File: src/rtl/fb_pkg.sv
// Shared types and defaults for the frame-buffer port arbiter.
// The writer FSM state, default image geometry, and the frame size helper live here.
package fb_pkg;

  typedef enum logic {
    WRITE = 1'b0,
    HOLD  = 1'b1
  } fbState_t;

  localparam int WIDTH_DEF = 128;
  localparam int DEPTH_DEF = 128;
  localparam int PIX_W_DEF = 8;

  // Pixels per frame at the default geometry.
  localparam int FRAME_PIX = WIDTH_DEF * DEPTH_DEF;

  // Pixels per frame for an arbitrary geometry.
  function automatic int framePix(input int w, input int d);
    return w * d;
  endfunction

endpackage

File: src/rtl/fb_read_pipe.sv
// Display read pipeline: carries the image-region hit flag alongside the
// BRAM read so the pixel appears two cycles after its coordinate. Blanks
// the pixel to zero outside the image region.
module fb_read_pipe
  import fb_pkg::*;
#(
  parameter int PIX_W = PIX_W_DEF
) (
  input  logic             clk,
  input  logic             reset,
  input  logic             dispHit,
  input  logic [PIX_W-1:0] memRdata,
  output logic [PIX_W-1:0] pixOut,
  output logic             pixValid
);

  logic hitD1;

  // Two-stage hit delay; the second stage registers the BRAM data with it.
  always_ff @(posedge clk) begin
    if (reset) begin
      hitD1    <= 1'b0;
      pixValid <= 1'b0;
      pixOut   <= '0;
    end else begin
      hitD1    <= dispHit;
      pixValid <= hitD1;
      pixOut   <= hitD1 ? memRdata : '0;
    end
  end

endmodule

File: src/rtl/fb_port_arbiter.sv
// Frame-buffer port arbiter: shares one BRAM port between the VGA reader
// (absolute priority) and a valid/ready pixel writer.
// Build option FB_DOUBLE_BUF_EN: when defined, two banks are used and the
// writer fills the back bank, swapping at frame_start once a frame is
// complete. When undefined, a single bank is written continuously.
module fb_port_arbiter
  import fb_pkg::*;
#(
  parameter int WIDTH = WIDTH_DEF,
  parameter int DEPTH = DEPTH_DEF,
  parameter int PIX_W = PIX_W_DEF,
  parameter int AW    = $clog2(WIDTH * DEPTH) + 1
) (
  input  logic             clk,
  input  logic             reset,
  input  logic             frame_start,
  input  logic [9:0]       disp_x,
  input  logic [9:0]       disp_y,
  input  logic             disp_active,
  output logic [PIX_W-1:0] pix_out,
  output logic             pix_valid,
  input  logic             wr_valid,
  input  logic [PIX_W-1:0] wr_data,
  input  logic             wr_last,
  output logic             wr_ready,
  output logic [AW-1:0]    mem_addr,
  output logic             mem_we,
  output logic [PIX_W-1:0] mem_wdata,
  input  logic [PIX_W-1:0] mem_rdata,
  output logic             front_bank,
  output logic             frame_err
);

  // Index bits within one bank; the address MSB selects the bank.
  localparam int IW        = AW - 1;
  localparam int FRAME_LEN = framePix(WIDTH, DEPTH);
  localparam logic [IW-1:0] LAST_IDX = IW'(FRAME_LEN - 1);

  fbState_t      state;
  fbState_t      stateNext;
  logic [IW-1:0] wrIdx;
  logic [IW-1:0] wrIdxNext;
  logic          frontBank;
  logic          frontBankNext;
  logic          frameErr;
  logic          frameErrNext;

  logic          dispHit;
  logic [IW-1:0] dispIdx;
  logic          accept;
  logic          atLast;
  logic          backBank;

  assign dispHit = disp_active && (32'(disp_x) < WIDTH) && (32'(disp_y) < DEPTH);
  assign dispIdx = IW'(disp_y) * IW'(WIDTH) + IW'(disp_x);
  assign atLast  = (wrIdx == LAST_IDX);

`ifdef FB_DOUBLE_BUF_EN
  assign backBank = ~frontBank;
`else
  // Single bank: everything lives in bank 0 and frame_start has no effect.
  logic unusedFrameStart;
  assign unusedFrameStart = frame_start;
  assign backBank         = 1'b0;
`endif

  assign front_bank = frontBank;
  assign frame_err  = frameErr;

  // State register: writer FSM, write index, displayed bank, sticky error.
  always_ff @(posedge clk) begin
    if (reset) begin
      state     <= WRITE;
      wrIdx     <= '0;
      frontBank <= 1'b0;
      frameErr  <= 1'b0;
    end else begin
      state     <= stateNext;
      wrIdx     <= wrIdxNext;
      frontBank <= frontBankNext;
      frameErr  <= frameErrNext;
    end
  end

  // Next-state logic: advance on accepted writes, close the frame, swap banks.
  always_comb begin
    stateNext     = state;
    wrIdxNext     = wrIdx;
    frontBankNext = frontBank;
    frameErrNext  = frameErr;
    case (state)
      WRITE: begin
        if (accept) begin
          // wr_last must coincide exactly with the final pixel index.
          if (wr_last != atLast) begin
            frameErrNext = 1'b1;
          end
          if (wr_last || atLast) begin
`ifdef FB_DOUBLE_BUF_EN
            stateNext = HOLD;
`else
            wrIdxNext = '0;
`endif
          end else begin
            wrIdxNext = wrIdx + IW'(1);
          end
        end
      end
      HOLD: begin
`ifdef FB_DOUBLE_BUF_EN
        if (frame_start) begin
          frontBankNext = ~frontBank;
          wrIdxNext     = '0;
          stateNext     = WRITE;
        end
`else
        stateNext = WRITE;
`endif
      end
      default: stateNext = WRITE;
    endcase
  end

  // Port outputs: the display owns the port inside the image region.
  always_comb begin
    wr_ready  = (state == WRITE) && !dispHit;
    accept    = wr_valid && wr_ready;
    mem_we    = accept;
    mem_wdata = wr_data;
    if (dispHit) begin
      mem_addr = {frontBank, dispIdx};
    end else begin
      mem_addr = {backBank, wrIdx};
    end
  end

  fb_read_pipe #(
    .PIX_W(PIX_W)
  ) readPipe (
    .clk     (clk),
    .reset   (reset),
    .dispHit (dispHit),
    .memRdata(mem_rdata),
    .pixOut  (pix_out),
    .pixValid(pix_valid)
  );

endmodule
File: config.mk
export PLATFORM = ihp-sg13g2
export DESIGN_NAME = fb_port_arbiter
export DESIGN_NICKNAME = d
export VERILOG_FILES = /design/src/rtl/fb_pkg.sv /design/src/rtl/fb_read_pipe.sv /design/src/rtl/fb_port_arbiter.sv
export SDC_FILE = /design/constraint.sdc
export NUM_CORES = 1
export LEC_CHECK = 0
export CAP_MARGIN = 0
export CORE_MARGIN = 35
export CORE_UTILIZATION = 30
export DETAILED_ROUTE_END_ITERATION = 8
export DONT_BUFFER_PORTS = 1
export GPL_ROUTABILITY_DRIVEN = 0
export MAX_ROUTING_LAYER = Metal4
export PLACE_DENSITY = 0.53
export RECOVER_POWER = 50
export REMOVE_ABC_BUFFERS = 1
export SETUP_SLACK_MARGIN = 0.2
export SLEW_MARGIN = 25
export SYNTH_ARGS = -nofsm -noshare
export SYNTH_HDL_FRONTEND = slang
export SYNTH_SLANG_ARGS = --single-unit
File: constraint.sdc
create_clock -name clk -period 3.5 [get_ports clk]
set_input_delay 0.7 -clock clk [delete_from_list [all_inputs] [get_ports clk]]
set_output_delay 0.7 -clock clk [all_outputs]
set_load 0.05 [all_outputs]
==> summary by stage, run 1 <==
CTS
The maximum level of the CTS H-tree is 2. The CTS root buffer is buf_4. The number of setup buffers added after CTS is 0. TritonCTS created 5 clock buffers. No sink is reached through more buffers than the 2 on the longest clock path. The clock tree from TritonCTS is built.

The number of gates given a new drive strength after cts is 0. The clock transition time at the flip-flop clock pins of the worst setup and hold paths is approximately 50 ps. For this design, the sink count on the clock tree is 25. The clock reaches the later pin of the worst-skew pair after approximately 200 ps. The number of hold buffers added after CTS is 0.

Die
In this run the standard cell core region covers 8490 µm². The vertical die dimension is between 150 and 200 µm. The count of pins on the block boundary is just under 80.

The die boundary width is 164 µm. The flow inserted 0 tap cells. The floorplan has 24 rows.

The die covers between 20000 and 30000 µm². The initial core utilization is between 30% and 40%.

Drt
The number of search-and-repair iterations in the first detailed-routing pass is 4. In the routed design, unresolved DRC markers number 0. The final antenna-violating net count is 0. In this run, the number of DRC markers left after iteration 0 of detailed routing was 64.

The detailed-route wire length is 6420 µm. The routed length per placed instance is between 30 and 40 µm. The sum of Metal3 wire segment lengths after detailed routing is ~2900 µm. Summed over all nets, wire length on Metal4 after detailed routing comes to between 30 and 40 µm.

Using the TritonRoute via totals, the vias-per-cell ratio works out to 6.00. The count of vias placed by the detailed router is 1122. For this block, wires on Metal2 add up to roughly 3500 µm.

Power
The analysis attributes to cell leakage a power of about 360 nW. The maximum ir drop on the vdd rail is about 1600 µV. The total power of the final layout is 532 µW. The power density over the cells is approximately 190 nW/µm².

Setup path
The critical register-to-register path endpoint is wrIdx[2]. Walking the worst path, the cells encountered are nor4_1 -> nand3_1 -> buf_1 -> buf_1 -> mux2_1. The path type of the worst setup path is in -> out.

The setup slack of the most critical reg-to-reg path is 2070 ps. The worst setup path is captured at a primary output. The kind of launch point of the worst setup path is an input port. Along the worst path, the maximum fanout reaches 8. The arrival time at the worst endpoint is around 2000 ps.

The number of buffers and inverters on the critical path is 2. The most numerous cell type found on the critical path is buf_1. For this run, the slowest stage of the critical path takes around 370 ps. The timing startpoint of the critical path is disp_x[8]. The cell family contributing the most delay on the critical path is buffers and inverters.

The required time reported for the critical path endpoint is about 2800 ps. Among all stages on the critical path, the largest delay is contributed by buf_1. Counting cells, the worst reg-to-reg path comes to 5. The start of the worst register-to-register path is wrIdx[0].

Min path
The launch instance of the worst min-delay path is readPipe.hitD1. Counting instances, the worst hold path has a depth of 2. For hold timing, the worst endpoint is readPipe.pixOut[7]. The path class of the tightest hold or removal check is reg -> reg.

STA
Clock skew on the completed layout was measured at between 10 and 15 ps. The setup TNS is 0 ps. The pin slew with the least headroom to its limit is about 560 ps.

The final count of negative-setup-slack endpoints is 0. Headroom to the max-slew limit came out at 77.7%. The number of failing hold endpoints at the final stage is 0. The number of max-slew violations in the final report is 0. Setup repair after global routing left no endpoint under its margin. The max-fanout violation count is 0. The post-layout minimum cycle time is ~2700 ps. After layout, the worst path uses approximately three quarters of the clock period.

The highest clock rate is roughly 370 MHz.

Placed design
The total instance count after detailed placement is ~180. The half-perimeter wire length after detailed placement is around 5300 µm. The number of buffers added on ports is 0.

Yosys
The cell area that synthesis handed to floorplanning was between 2000 and 3000 µm². The number of distinct library cells after synthesis is 30. In this run the mean area of a mapped cell was 16.1 µm². The biggest area contributor in the post-synthesis netlist is dfrbpq_1. The most used flip-flop cell after synthesis is dfrbpq_1.

The synthesized design devotes to its leading area cell type a little under half of total area. Sequential elements use a little under half of the synthesized area. Counting flops and latches in the post-synthesis netlist gives 25.

For this run, the number of Yosys warnings is 1. Synthesis produced 164 cells. Ranked by total cell area, the synthesized netlist is headed by dfrbpq_1 (46%), mux2_1 (8.3%), o21ai_1 (5.5%), a21oi_1 (4.8%), and2_1 (3.8%).

Global routing
The initial antenna violation count came to 0. The first global-routing pass estimated around 9000 µm of wire. The maximum number of pins on one net before global-route repair is 15. Global routing finished with a remaining overflow of 0. The number of global-route vias before repair was about 1100.

The total routing resource utilization after global routing is about 4.4%.

Run
The number of max-cap violations is 0.

Final layout
The layout overhead on the synthesized area is 7.36%. Leaving out fill and tap cells, the most frequent cells in the layout are dfrbpq_1 (25), tiehi (25), o21ai_1 (16), a21oi_1 (14), mux2_1 (12). For this run, the post-layout net count is 228. The number of diodes added for antenna fixing is 0. Once layout is complete, the utilization of the core stands at roughly a third. The share of post-route cells with drive strength above 1 is approximately 5.3%.

The count of cells in the finished layout, fillers not included, comes to about 190.

Run status
The run finished with clean final reports.
## registers in the layout, summed over array words and instances (netlist names)
signal and flops:
frame_err 1, readPipe.hitD1 1, readPipe.pixOut 8, readPipe.pixValid 1, wrIdx 14
## Yosys cell counts, types with 2 or more instances
cell type and number:
a21o_1 2, a21oi_1 14, a22oi_1 4, and2_1 11, buf_1 12, buf_2 2, dfrbpq_1 25, inv_1 5
mux2_1 12, nand2_1 8, nand2b_1 4, nand3_1 5, nand3b_1 3, nand4_1 7, nor2_1 9, nor2b_1 6
nor3_1 2, nor4_1 2, o21ai_1 16, or3_1 2, or4_1 3, xnor2_1 2
## cell type report
class / count / area, µm²
Tie cell: 27 / 196
Inverter: 5 / 27.2
Timing Repair Buffer: 4 / 29.0
Clock inverter: 3 / 16.3
Fill cell: 570 / 5660
Multi-Input combinational cell: 118 / 1260
Sequential cell: 25 / 1220
Clock buffer: 5 / 72.6
## cell families (layout without fill, tap and decap cells)
group | count (synthesis) | count (layout) | synth area share, %
AND/OR/NAND/NOR | 67 | 67 | 25.1
other | 2 | 27 | 0.551
AO/OA/AOI/OAI | 36 | 36 | 12.9
buffers and inverters | 19 | 17 | 5.02
multiplexers | 12 | 12 | 8.26
flip-flops | 25 | 25 | 46.5
XOR/XNOR | 3 | 3 | 1.65
## metal layers
layer	global-route usage, %	part of all wire [%]	vias to the layer above
Metal4	0	0.50	0
Metal3	4.99	44	10
Metal5	-	0	-
Metal2	7.96	55	502
Metal1	-	-	610
## worst reg2reg max path, stage delays in order (launching register included)
cell	delay [ps]
dfrbpq_1	260
nand4_1	390
or4_1	310
nand4_1	170
nor3_1	70
a21o_1	110
## stage by stage
step	hold WS (ps)	setup WS [ps]	instance area [µm²]
finish	333	818	2830
global route	348	689	2830
CTS	337	896	2830
detailed placement	326	901	2740
global placement	326	898	2740
floorplan	304	306	2710
## where the power goes
group	internal (mW)	switching, mW
sequential	0.387	0.00292
clock	0.0555	0.0643
combinational	0.00593	0.0166
## how the worst max path moves through the flow
stage                  endpoint  slack [ps]  cells past startpoint
global placement    mem_addr[4]         900                      5
CTS                 mem_addr[5]         900                      5
global route        mem_addr[4]         690                      5
finish              mem_addr[4]         820                      5
detailed placement  mem_addr[5]         900                      5
floorplan           mem_addr[8]         310                      3
No activity file was read; power rests on OpenSTA's default activity.
==> inputs of run 2 (changes only) <==
- PLACE_DENSITY: 0.53 -> 0.55
- clock period: 3.5 -> 2.4 ns (I/O delays scaled with it)
==> run 2 against run 1 <==
  * Critical path depth stayed put
  * Global-route usage hardly changed
  * Non-clock buffer count is 4 higher
  * Clock skew is 5.2 ps lower
  * Via count is 0.89% higher
  * Die area stayed put
  * Largest cell class unchanged
==> summary by stage, run 2 (synthesized netlist as in run 1, its figures left out) <==
Power
In this run, flip-flops and latches consume between 70% and 80% of the power. The total internal power is ~650 µW. Dividing total power by cell area gives a power density of 273 nW/µm². The switching share of total power is 16.3%. In this run the static leakage power is ~360 nW. The portion of total power attributed to the clock network is a little under a quarter. The switching power of the nets is 127 µW.

IR analysis of the VDD net gives a maximum drop of between 900 and 1000 µV. Combinational logic burns around 4.3% of the power.

Final layout
The number of diodes added for antenna fixing is 0. For this run, the post-layout net count is 232. From synthesis to final layout, the design area changed by 8.47%. wrIdx holds more flip-flops than any other register. Cells with a size suffix above 1 make up under 10% of the layout. After the flow finishes, the layout carries non-filler instances totaling around 190.

The finished cells cover 2860 µm². Leaving out fill and tap cells, the most frequent cells in the layout are dfrbpq_1 (25), tiehi (25), o21ai_1 (16), a21oi_1 (14), mux2_1 (12). The number of flip-flops in the largest register is 14. The largest registers in the layout are wrIdx: 14 flops, readPipe.pixOut: 8 flops.

Global routing
The first global-routing pass estimated 8880 µm of wire. After global routing the overflow that remains totals 0. Global routing consumed, on the Metal4 layer, 0% of the routing resources.

The initial antenna violation count was 0. The total routing resource utilization after global routing is under 10%. Entering global routing, the biggest net connects 15 pins. In the global route stage, Metal2 resource usage came out at 8.66%. The layer flagged by global routing as most heavily used is Metal2. Global routing used roughly 4.5% of the available Metal3 tracks. The number of global-route vias before repair is 1136.

CTS
Gates resized during post-CTS repair numbered 0. The CTS root buffer is buf_4. The number of buffers between clock root and the deepest sink is 2. The H-tree was split into 2 levels.

After clock tree synthesis, the clock-pin slew on the worst setup and hold paths is about 50 ps. TritonCTS built the clock tree. The insertion delay of the later-clocked pin in the worst-skew pair is about 200 ps. The number of buffers added for setup after CTS is 0.

Hold repair after CTS inserted 0 buffers. The clock drives 25 sinks. The number of clock buffers added by TritonCTS is 5.

STA
The routed design could run at a clock period as short as between 1500 and 2000 ps. At the pin with the least slew margin, the transition time is around 460 ps. Static timing analysis puts the maximum clock frequency at between 500 and 600 MHz.

Hold is met by about 330 ps. Headroom to the max-slew limit came out at between 80% and 90%. Setup repair after global routing left no endpoint under its margin. After layout, the worst setup slack is around 440 ps. The number of max-slew violations in the final report came to 0.

On the final layout, the worst clock skew is slightly above 6 ps. After layout, the worst path uses about 80% of the clock period. The max-fanout violation count was 0.

After routing, the total negative slack on setup checks comes to 0 ps. The number of failing hold endpoints at the final stage is 0. Setup violations remaining at the end of the flow were counted as 0.

Placed design
The number of buffers added on ports is 0. In this run the cell area measured after placement is roughly 2800 µm². The total instance count after detailed placement is ~180. The half-perimeter wire length after detailed placement is around 5300 µm. Prior to clock tree synthesis, the placed netlist has a worst setup slack of 399 ps.

Die
The floorplan has 24 rows. The count of pins on the block boundary is between 70 and 80. From bottom edge to top edge, the die measures around 160 µm. The area of the die is approximately 27000 µm².

Measured along the x axis, the die boundary spans roughly 160 µm. The core footprint is 8490 µm². The initial core utilization is a little under a third. The design received a total of 0 well taps at floorplan.

Setup path
The timing startpoint of the critical path is disp_x[8]. The arrival time at the worst endpoint is 1480 ps. The kind of launch point of the worst setup path is an input port. The required time reported for the critical path endpoint is between 1500 and 2000 ps. In this run the critical register-to-register path is launched from wrIdx[0]. The kind of end point of the critical path is a primary output. The path type of the worst setup path is in -> out. The highest fanout seen on the critical path is 5.

Drt
In the final routing, the length of wire on Metal2 measures ~4000 µm. After detailed routing, the Metal4 layer carries 23 µm of wire. In this run, the number of DRC markers left after iteration 0 of detailed routing was 36. The first detailed-routing pass ran for 4 iterations. The detailed-route wire length is ~6400 µm.

The per-cell via count in the routed design is between 5 and 6. The routed length per placed instance is ~34 µm. The count of nets left with antenna violations once routing finished came out at 0. The count of vias placed by the detailed router is roughly 1100. After detailed routing, the number of remaining DRC violations is 0.

The sum of Metal3 wire segment lengths after detailed routing is between 2000 and 2500 µm.

Min path
The worst hold path begins at reset. The kind of path behind the tightest hold check is in -> reg.

Run
The number of max-cap violations is 0.

Run status
The run finished with clean final reports.
## run 2: path summary, 6_finish.rpt
kind	endpoint	slack (ps)	cells after the start
setup / recovery	mem_addr[9]	440	5
hold / removal	wrIdx[3]	330	1
setup reg to reg	wrIdx[2]	950	5
hold reg to reg	readPipe.pixOut[7]	330	2
## run 2: layer usage
layer	part of all wire [%]	vias to the layer above
Metal1	-	622
Metal2	61	500
Metal3	38	10
Metal4	0.36	0
Metal5	0	-
## run 2: metrics by stage
step	power (mW)	utilization [%]
floorplan	0.604	-
global placement	0.610	32.6
detailed placement	0.610	32.6
CTS	0.787	33.7
global route	0.802	33.7
finish	0.781	33.7
## run 2: power by group through the flow
stage | Clock [mW] | Sequential [mW] | Combinational (mW)
floorplan | 0 | 0.576 | 0.0280
global placement | 0 | 0.577 | 0.0329
detailed placement | 0 | 0.577 | 0.0330
CTS | 0.186 | 0.568 | 0.0332
global route | 0.197 | 0.568 | 0.0374
finish | 0.180 | 0.568 | 0.0333
## run 2: worst max-delay path, cell delays in order
cell,delay (ps)
nor4_1,140
nand3_1,200
buf_1,300
a21oi_1,130
buf_1,230
## run 2: final cells by class
class | instances | area [µm²]
Sequential cell | 25 | 1220
Clock buffer | 5 | 72.6
Timing Repair Buffer | 8 | 58.1
Tie cell | 27 | 196
Fill cell | 564 | 5630
Inverter | 5 | 27.2
Multi-Input combinational cell | 118 | 1260
Clock inverter | 3 | 16.3
==> inputs of run 3 (changes only) <==
- ABC_AREA: not set -> 1
- PLACE_DENSITY: 0.55 -> 0.53
- clock period: 2.4 -> 1.9 ns (I/O delays scaled with it)
==> run 3 against run 2 <==
  * Clock power up 21%
  * Design area rose by 6.6%
  * Combinational power is 80% higher
  * Highest routed layer unchanged
  * Largest cell class is now sequential cells
  * Clock skew decreased by 1.1 ps
  * Synthesized cell count grew 7.9%
  * Clock-buffer cell count unchanged
  * Flip-flop and latch count unchanged
==> summary by stage, run 3 <==
Yosys
The dominant register cell in the synthesized netlist is dfrbpq_1. Yosys attributes the largest share of cell area to dfrbpq_1 (48%), inv_1 (5.1%), a21oi_1 (4.9%), nand2_1 (4.8%), o21ai_1 (4.6%). After synthesis the netlist holds a flip-flop and latch count of 25. The cell taking the most area after synthesis is dfrbpq_1. The count of synthesis-stage warnings from yosys is 1. Counting distinct cell types in the post-synthesis netlist gives 28.

The post-synthesis area per instance is 14.5 µm². Yosys instantiated no cell more often than dfrbpq_1. The post-synthesis instance area is approximately 2600 µm². The post-synthesis cell count is ~180.

Of the post-synthesis cell area, the dominant cell type holds a little under half. Summing the sequential cell areas from Yosys gives between 40% and 50% of the chip area. By count the netlist is led by dfrbpq_1 (25), inv_1 (24), nand2_1 (17).

STA
Setup violations remaining at the end of the flow were counted as 0. Setup repair after global routing left no endpoint under its margin. The number of max-slew violations in the final report is 0. The highest clock rate is 632 MHz.

The clock period could shrink to between 1500 and 2000 ps. The max-fanout violation count is 0. The normalized max-slew margin is 90.4%. The number of failing hold endpoints at the final stage is 0. For the final database, setup skew stands at 5.09 ps.

The fraction of the cycle the final worst path needs is 83.3%. The pin slew with the least headroom to its limit is 242 ps. For the final routed database, the setup TNS stands at 0 ps.

The worst hold slack after final layout is approximately 230 ps.

Run
Max-cap violations in this run came to 0.

Final layout
The largest registers in the layout are wrIdx: 14 flops, readPipe.pixOut: 8 flops. In the layout the commonest cells are inv_1 (27), dfrbpq_1 (25), tiehi (25), nand2_1 (17), a21oi_1 (14). Relative to the synthesized area, the layout overhead comes to 18.4%. The share of the core filled with cells is between 30% and 40%. The largest register by flop count is wrIdx. The filler cells instantiated in the layout total ~540. The number of flip-flops in the largest register is 14.

In the final layout, the share of cells above drive strength 1 is 19.0%. The number of diodes added for antenna fixing is 0. In the final design database the tool counted ~260 nets. The library cell used most frequently in the layout, excluding fill and tap cells, is inv_1.

Power
The switching power of the nets is between 150 and 200 µW. Registers are responsible for slightly above 70% of the overall power. Of the total power, the clock network draws a little over a fifth.

The leakage power is about 320 nW. Power spread over the standard cell area amounts to ~330 nW/µm². Net switching is between 15 and 20% of the power. The total power of the final layout is approximately 1000 µW.

IR analysis of the VDD net gives a maximum drop of roughly 4200 µV. The total internal power is approximately 840 µW. The proportion of power drawn by combinational gates is under 10%.

Setup path
Measured in cells, the most critical reg-to-reg path has a length of 13. For the worst setup path, the data required time is approximately 1500 ps. The highest fanout seen on the critical path is 2.

The worst setup path is of the in -> out kind. At the worst endpoint, the arrival time is 1200 ps. The critical path goes through xor2_1 -> a21oi_1 -> o21ai_1 -> nand2_1 -> nor2_1 -> nand2_1 -> a21oi_1 -> a21oi_1 -> buf_2. The worst setup path is captured at a primary output. The kind of launch point of the worst setup path is an input port. The cell occurring most often along the worst timing path is a21oi_1. On the worst path, the slowest cell contributes a delay of ~150 ps. The critical path's slowest cell is buf_2.

Global routing
The maximum number of pins on one net before global-route repair is 9. The number of global-route vias before repair is about 1100. In the global route stage, Metal2 resource usage came out at ~7.4%. The global routing stage identified its most utilized layer as Metal2.

The Metal4 layer usage reported by global route is 0%. Summed over all layers, the global routing overflow is 0. The wire length of the first global-routing pass is between 8000 and 9000 µm. The initial antenna violation count came to 0. For this run, the total global-route usage over all layers was measured as 4.17%. The global routing usage on Metal3 is 4.93%.

Drt
The count of vias placed by the detailed router is roughly 1100. After the first detailed-routing iteration, the DRC count stood at 35. The number of search-and-repair iterations in the first detailed-routing pass is 4. The count of unresolved DRC violations after routing is 0.

The per-cell via count in the routed design is 5.09. The detailed-route wire length is about 6100 µm. Once detail routing completed, the nets flagged for antenna violations numbered 0. The routed length per placed instance is 27.5 µm.

Die
The row count is 23. between 70 and 80 I/O pins were placed. The area of the die is ~26000 µm². The initial utilization of the core area, before any placement, comes to 32.1%.

During tapcell insertion the tool placed 0 well taps. Measured along the x axis, the die boundary spans 163 µm. After floorplanning, the core was sized to cover roughly 8000 µm². From bottom edge to top edge, the die measures approximately 160 µm.

CTS
The clock tree from TritonCTS is built. Buffers inserted during clock tree synthesis total 5. The clock transition time at the flip-flop clock pins of the worst setup and hold paths is roughly 50 ps. The tree is rooted in a buf_4. The number of buffers between clock root and the deepest sink is 2.

The number of hold buffers added after CTS is 0. The later pin in the worst-skew pair is clocked with a latency of around 200 ps. The maximum level of the CTS H-tree is 2.

The number of sinks driven by the clock tree is 25.

Placed design
The number of buffers added on ports is 0. The HPWL after detailed placement is 5250 µm.

Run status
The run finished with clean final reports.

Min path
The number of cells on the worst hold path is 1. In this run the worst hold path is classified as in -> reg.
run 3: area by class of cell:
cell class	count	area (µm²)	share of cell area (%)
Clock inverter	3	16.3	0.536
Sequential cell	25	1220	40.2
Inverter	24	131	4.29
Tie cell	27	196	6.43
Timing Repair Buffer	26	328	10.8
Multi-Input combinational cell	111	1080	35.4
Clock buffer	5	72.6	2.38
run 3: per-stage QoR:
stage	area [µm²]	worst slack, ps	std cells
final	3050	318	221
after global placement	2920	269	209
after floorplan	2630	-464	187
after CTS	3010	245	217
after global routing	3050	174	221
after detailed placement	2920	261	209
run 3: cells by family (layout without fill, tap and decap cells):
| logic type | after synthesis | after routing | share of synthesized area (%) |
|---|---|---|---|
| buf+inv | 39 | 58 | 9.94 |
| compound gates | 35 | 35 | 13.3 |
| flops | 25 | 25 | 47.6 |
| mux | 2 | 2 | 1.41 |
| simple gates | 70 | 70 | 24.9 |
| xor+xnor | 4 | 4 | 2.26 |
| other cells | 2 | 27 | 0.564 |
run 3: routing by layer:
metal   vias up  routed length, µm
Metal1      635                  -
Metal2      488               3330
Metal3        2               2750
Metal4        0                  7
Metal5        -                  0
run 3: final timing paths:
kind	start	to	slack [ps]
setup / recovery	disp_y[1]	mem_addr[13]	320
hold / removal	reset	readPipe.hitD1	230
setup reg to reg	wrIdx[1]	wrIdx[7]	380
hold reg to reg	readPipe.hitD1	readPipe.pixValid	280
run 3: worst max-delay path: cells and delay by family:
| family | cells | cell delay [ps] |
|---|---|---|
| XOR/XNOR | 1 | 100 |
| AO/OA/AOI/OAI | 4 | 340 |
| buffers and inverters | 1 | 150 |
| AND/OR/NAND/NOR | 3 | 240 |
run 3: power groups by stage:
stage | clock network (mW) | logic, mW | registers (mW)
2_1_floorplan | 0 | 0.0434 | 0.728
3_3_place_gp | 0 | 0.0576 | 0.729
3_5_place_dp | 0 | 0.0575 | 0.729
4_1_cts | 0.228 | 0.0578 | 0.718
5_1_grt | 0.249 | 0.0662 | 0.717
6_report | 0.218 | 0.0598 | 0.718
run 3: repair_timing:
item	4_1_cts	5_1_grt
endpoints found under the setup margin	0	9
gates resized for setup	0	3
setup buffers	0	4
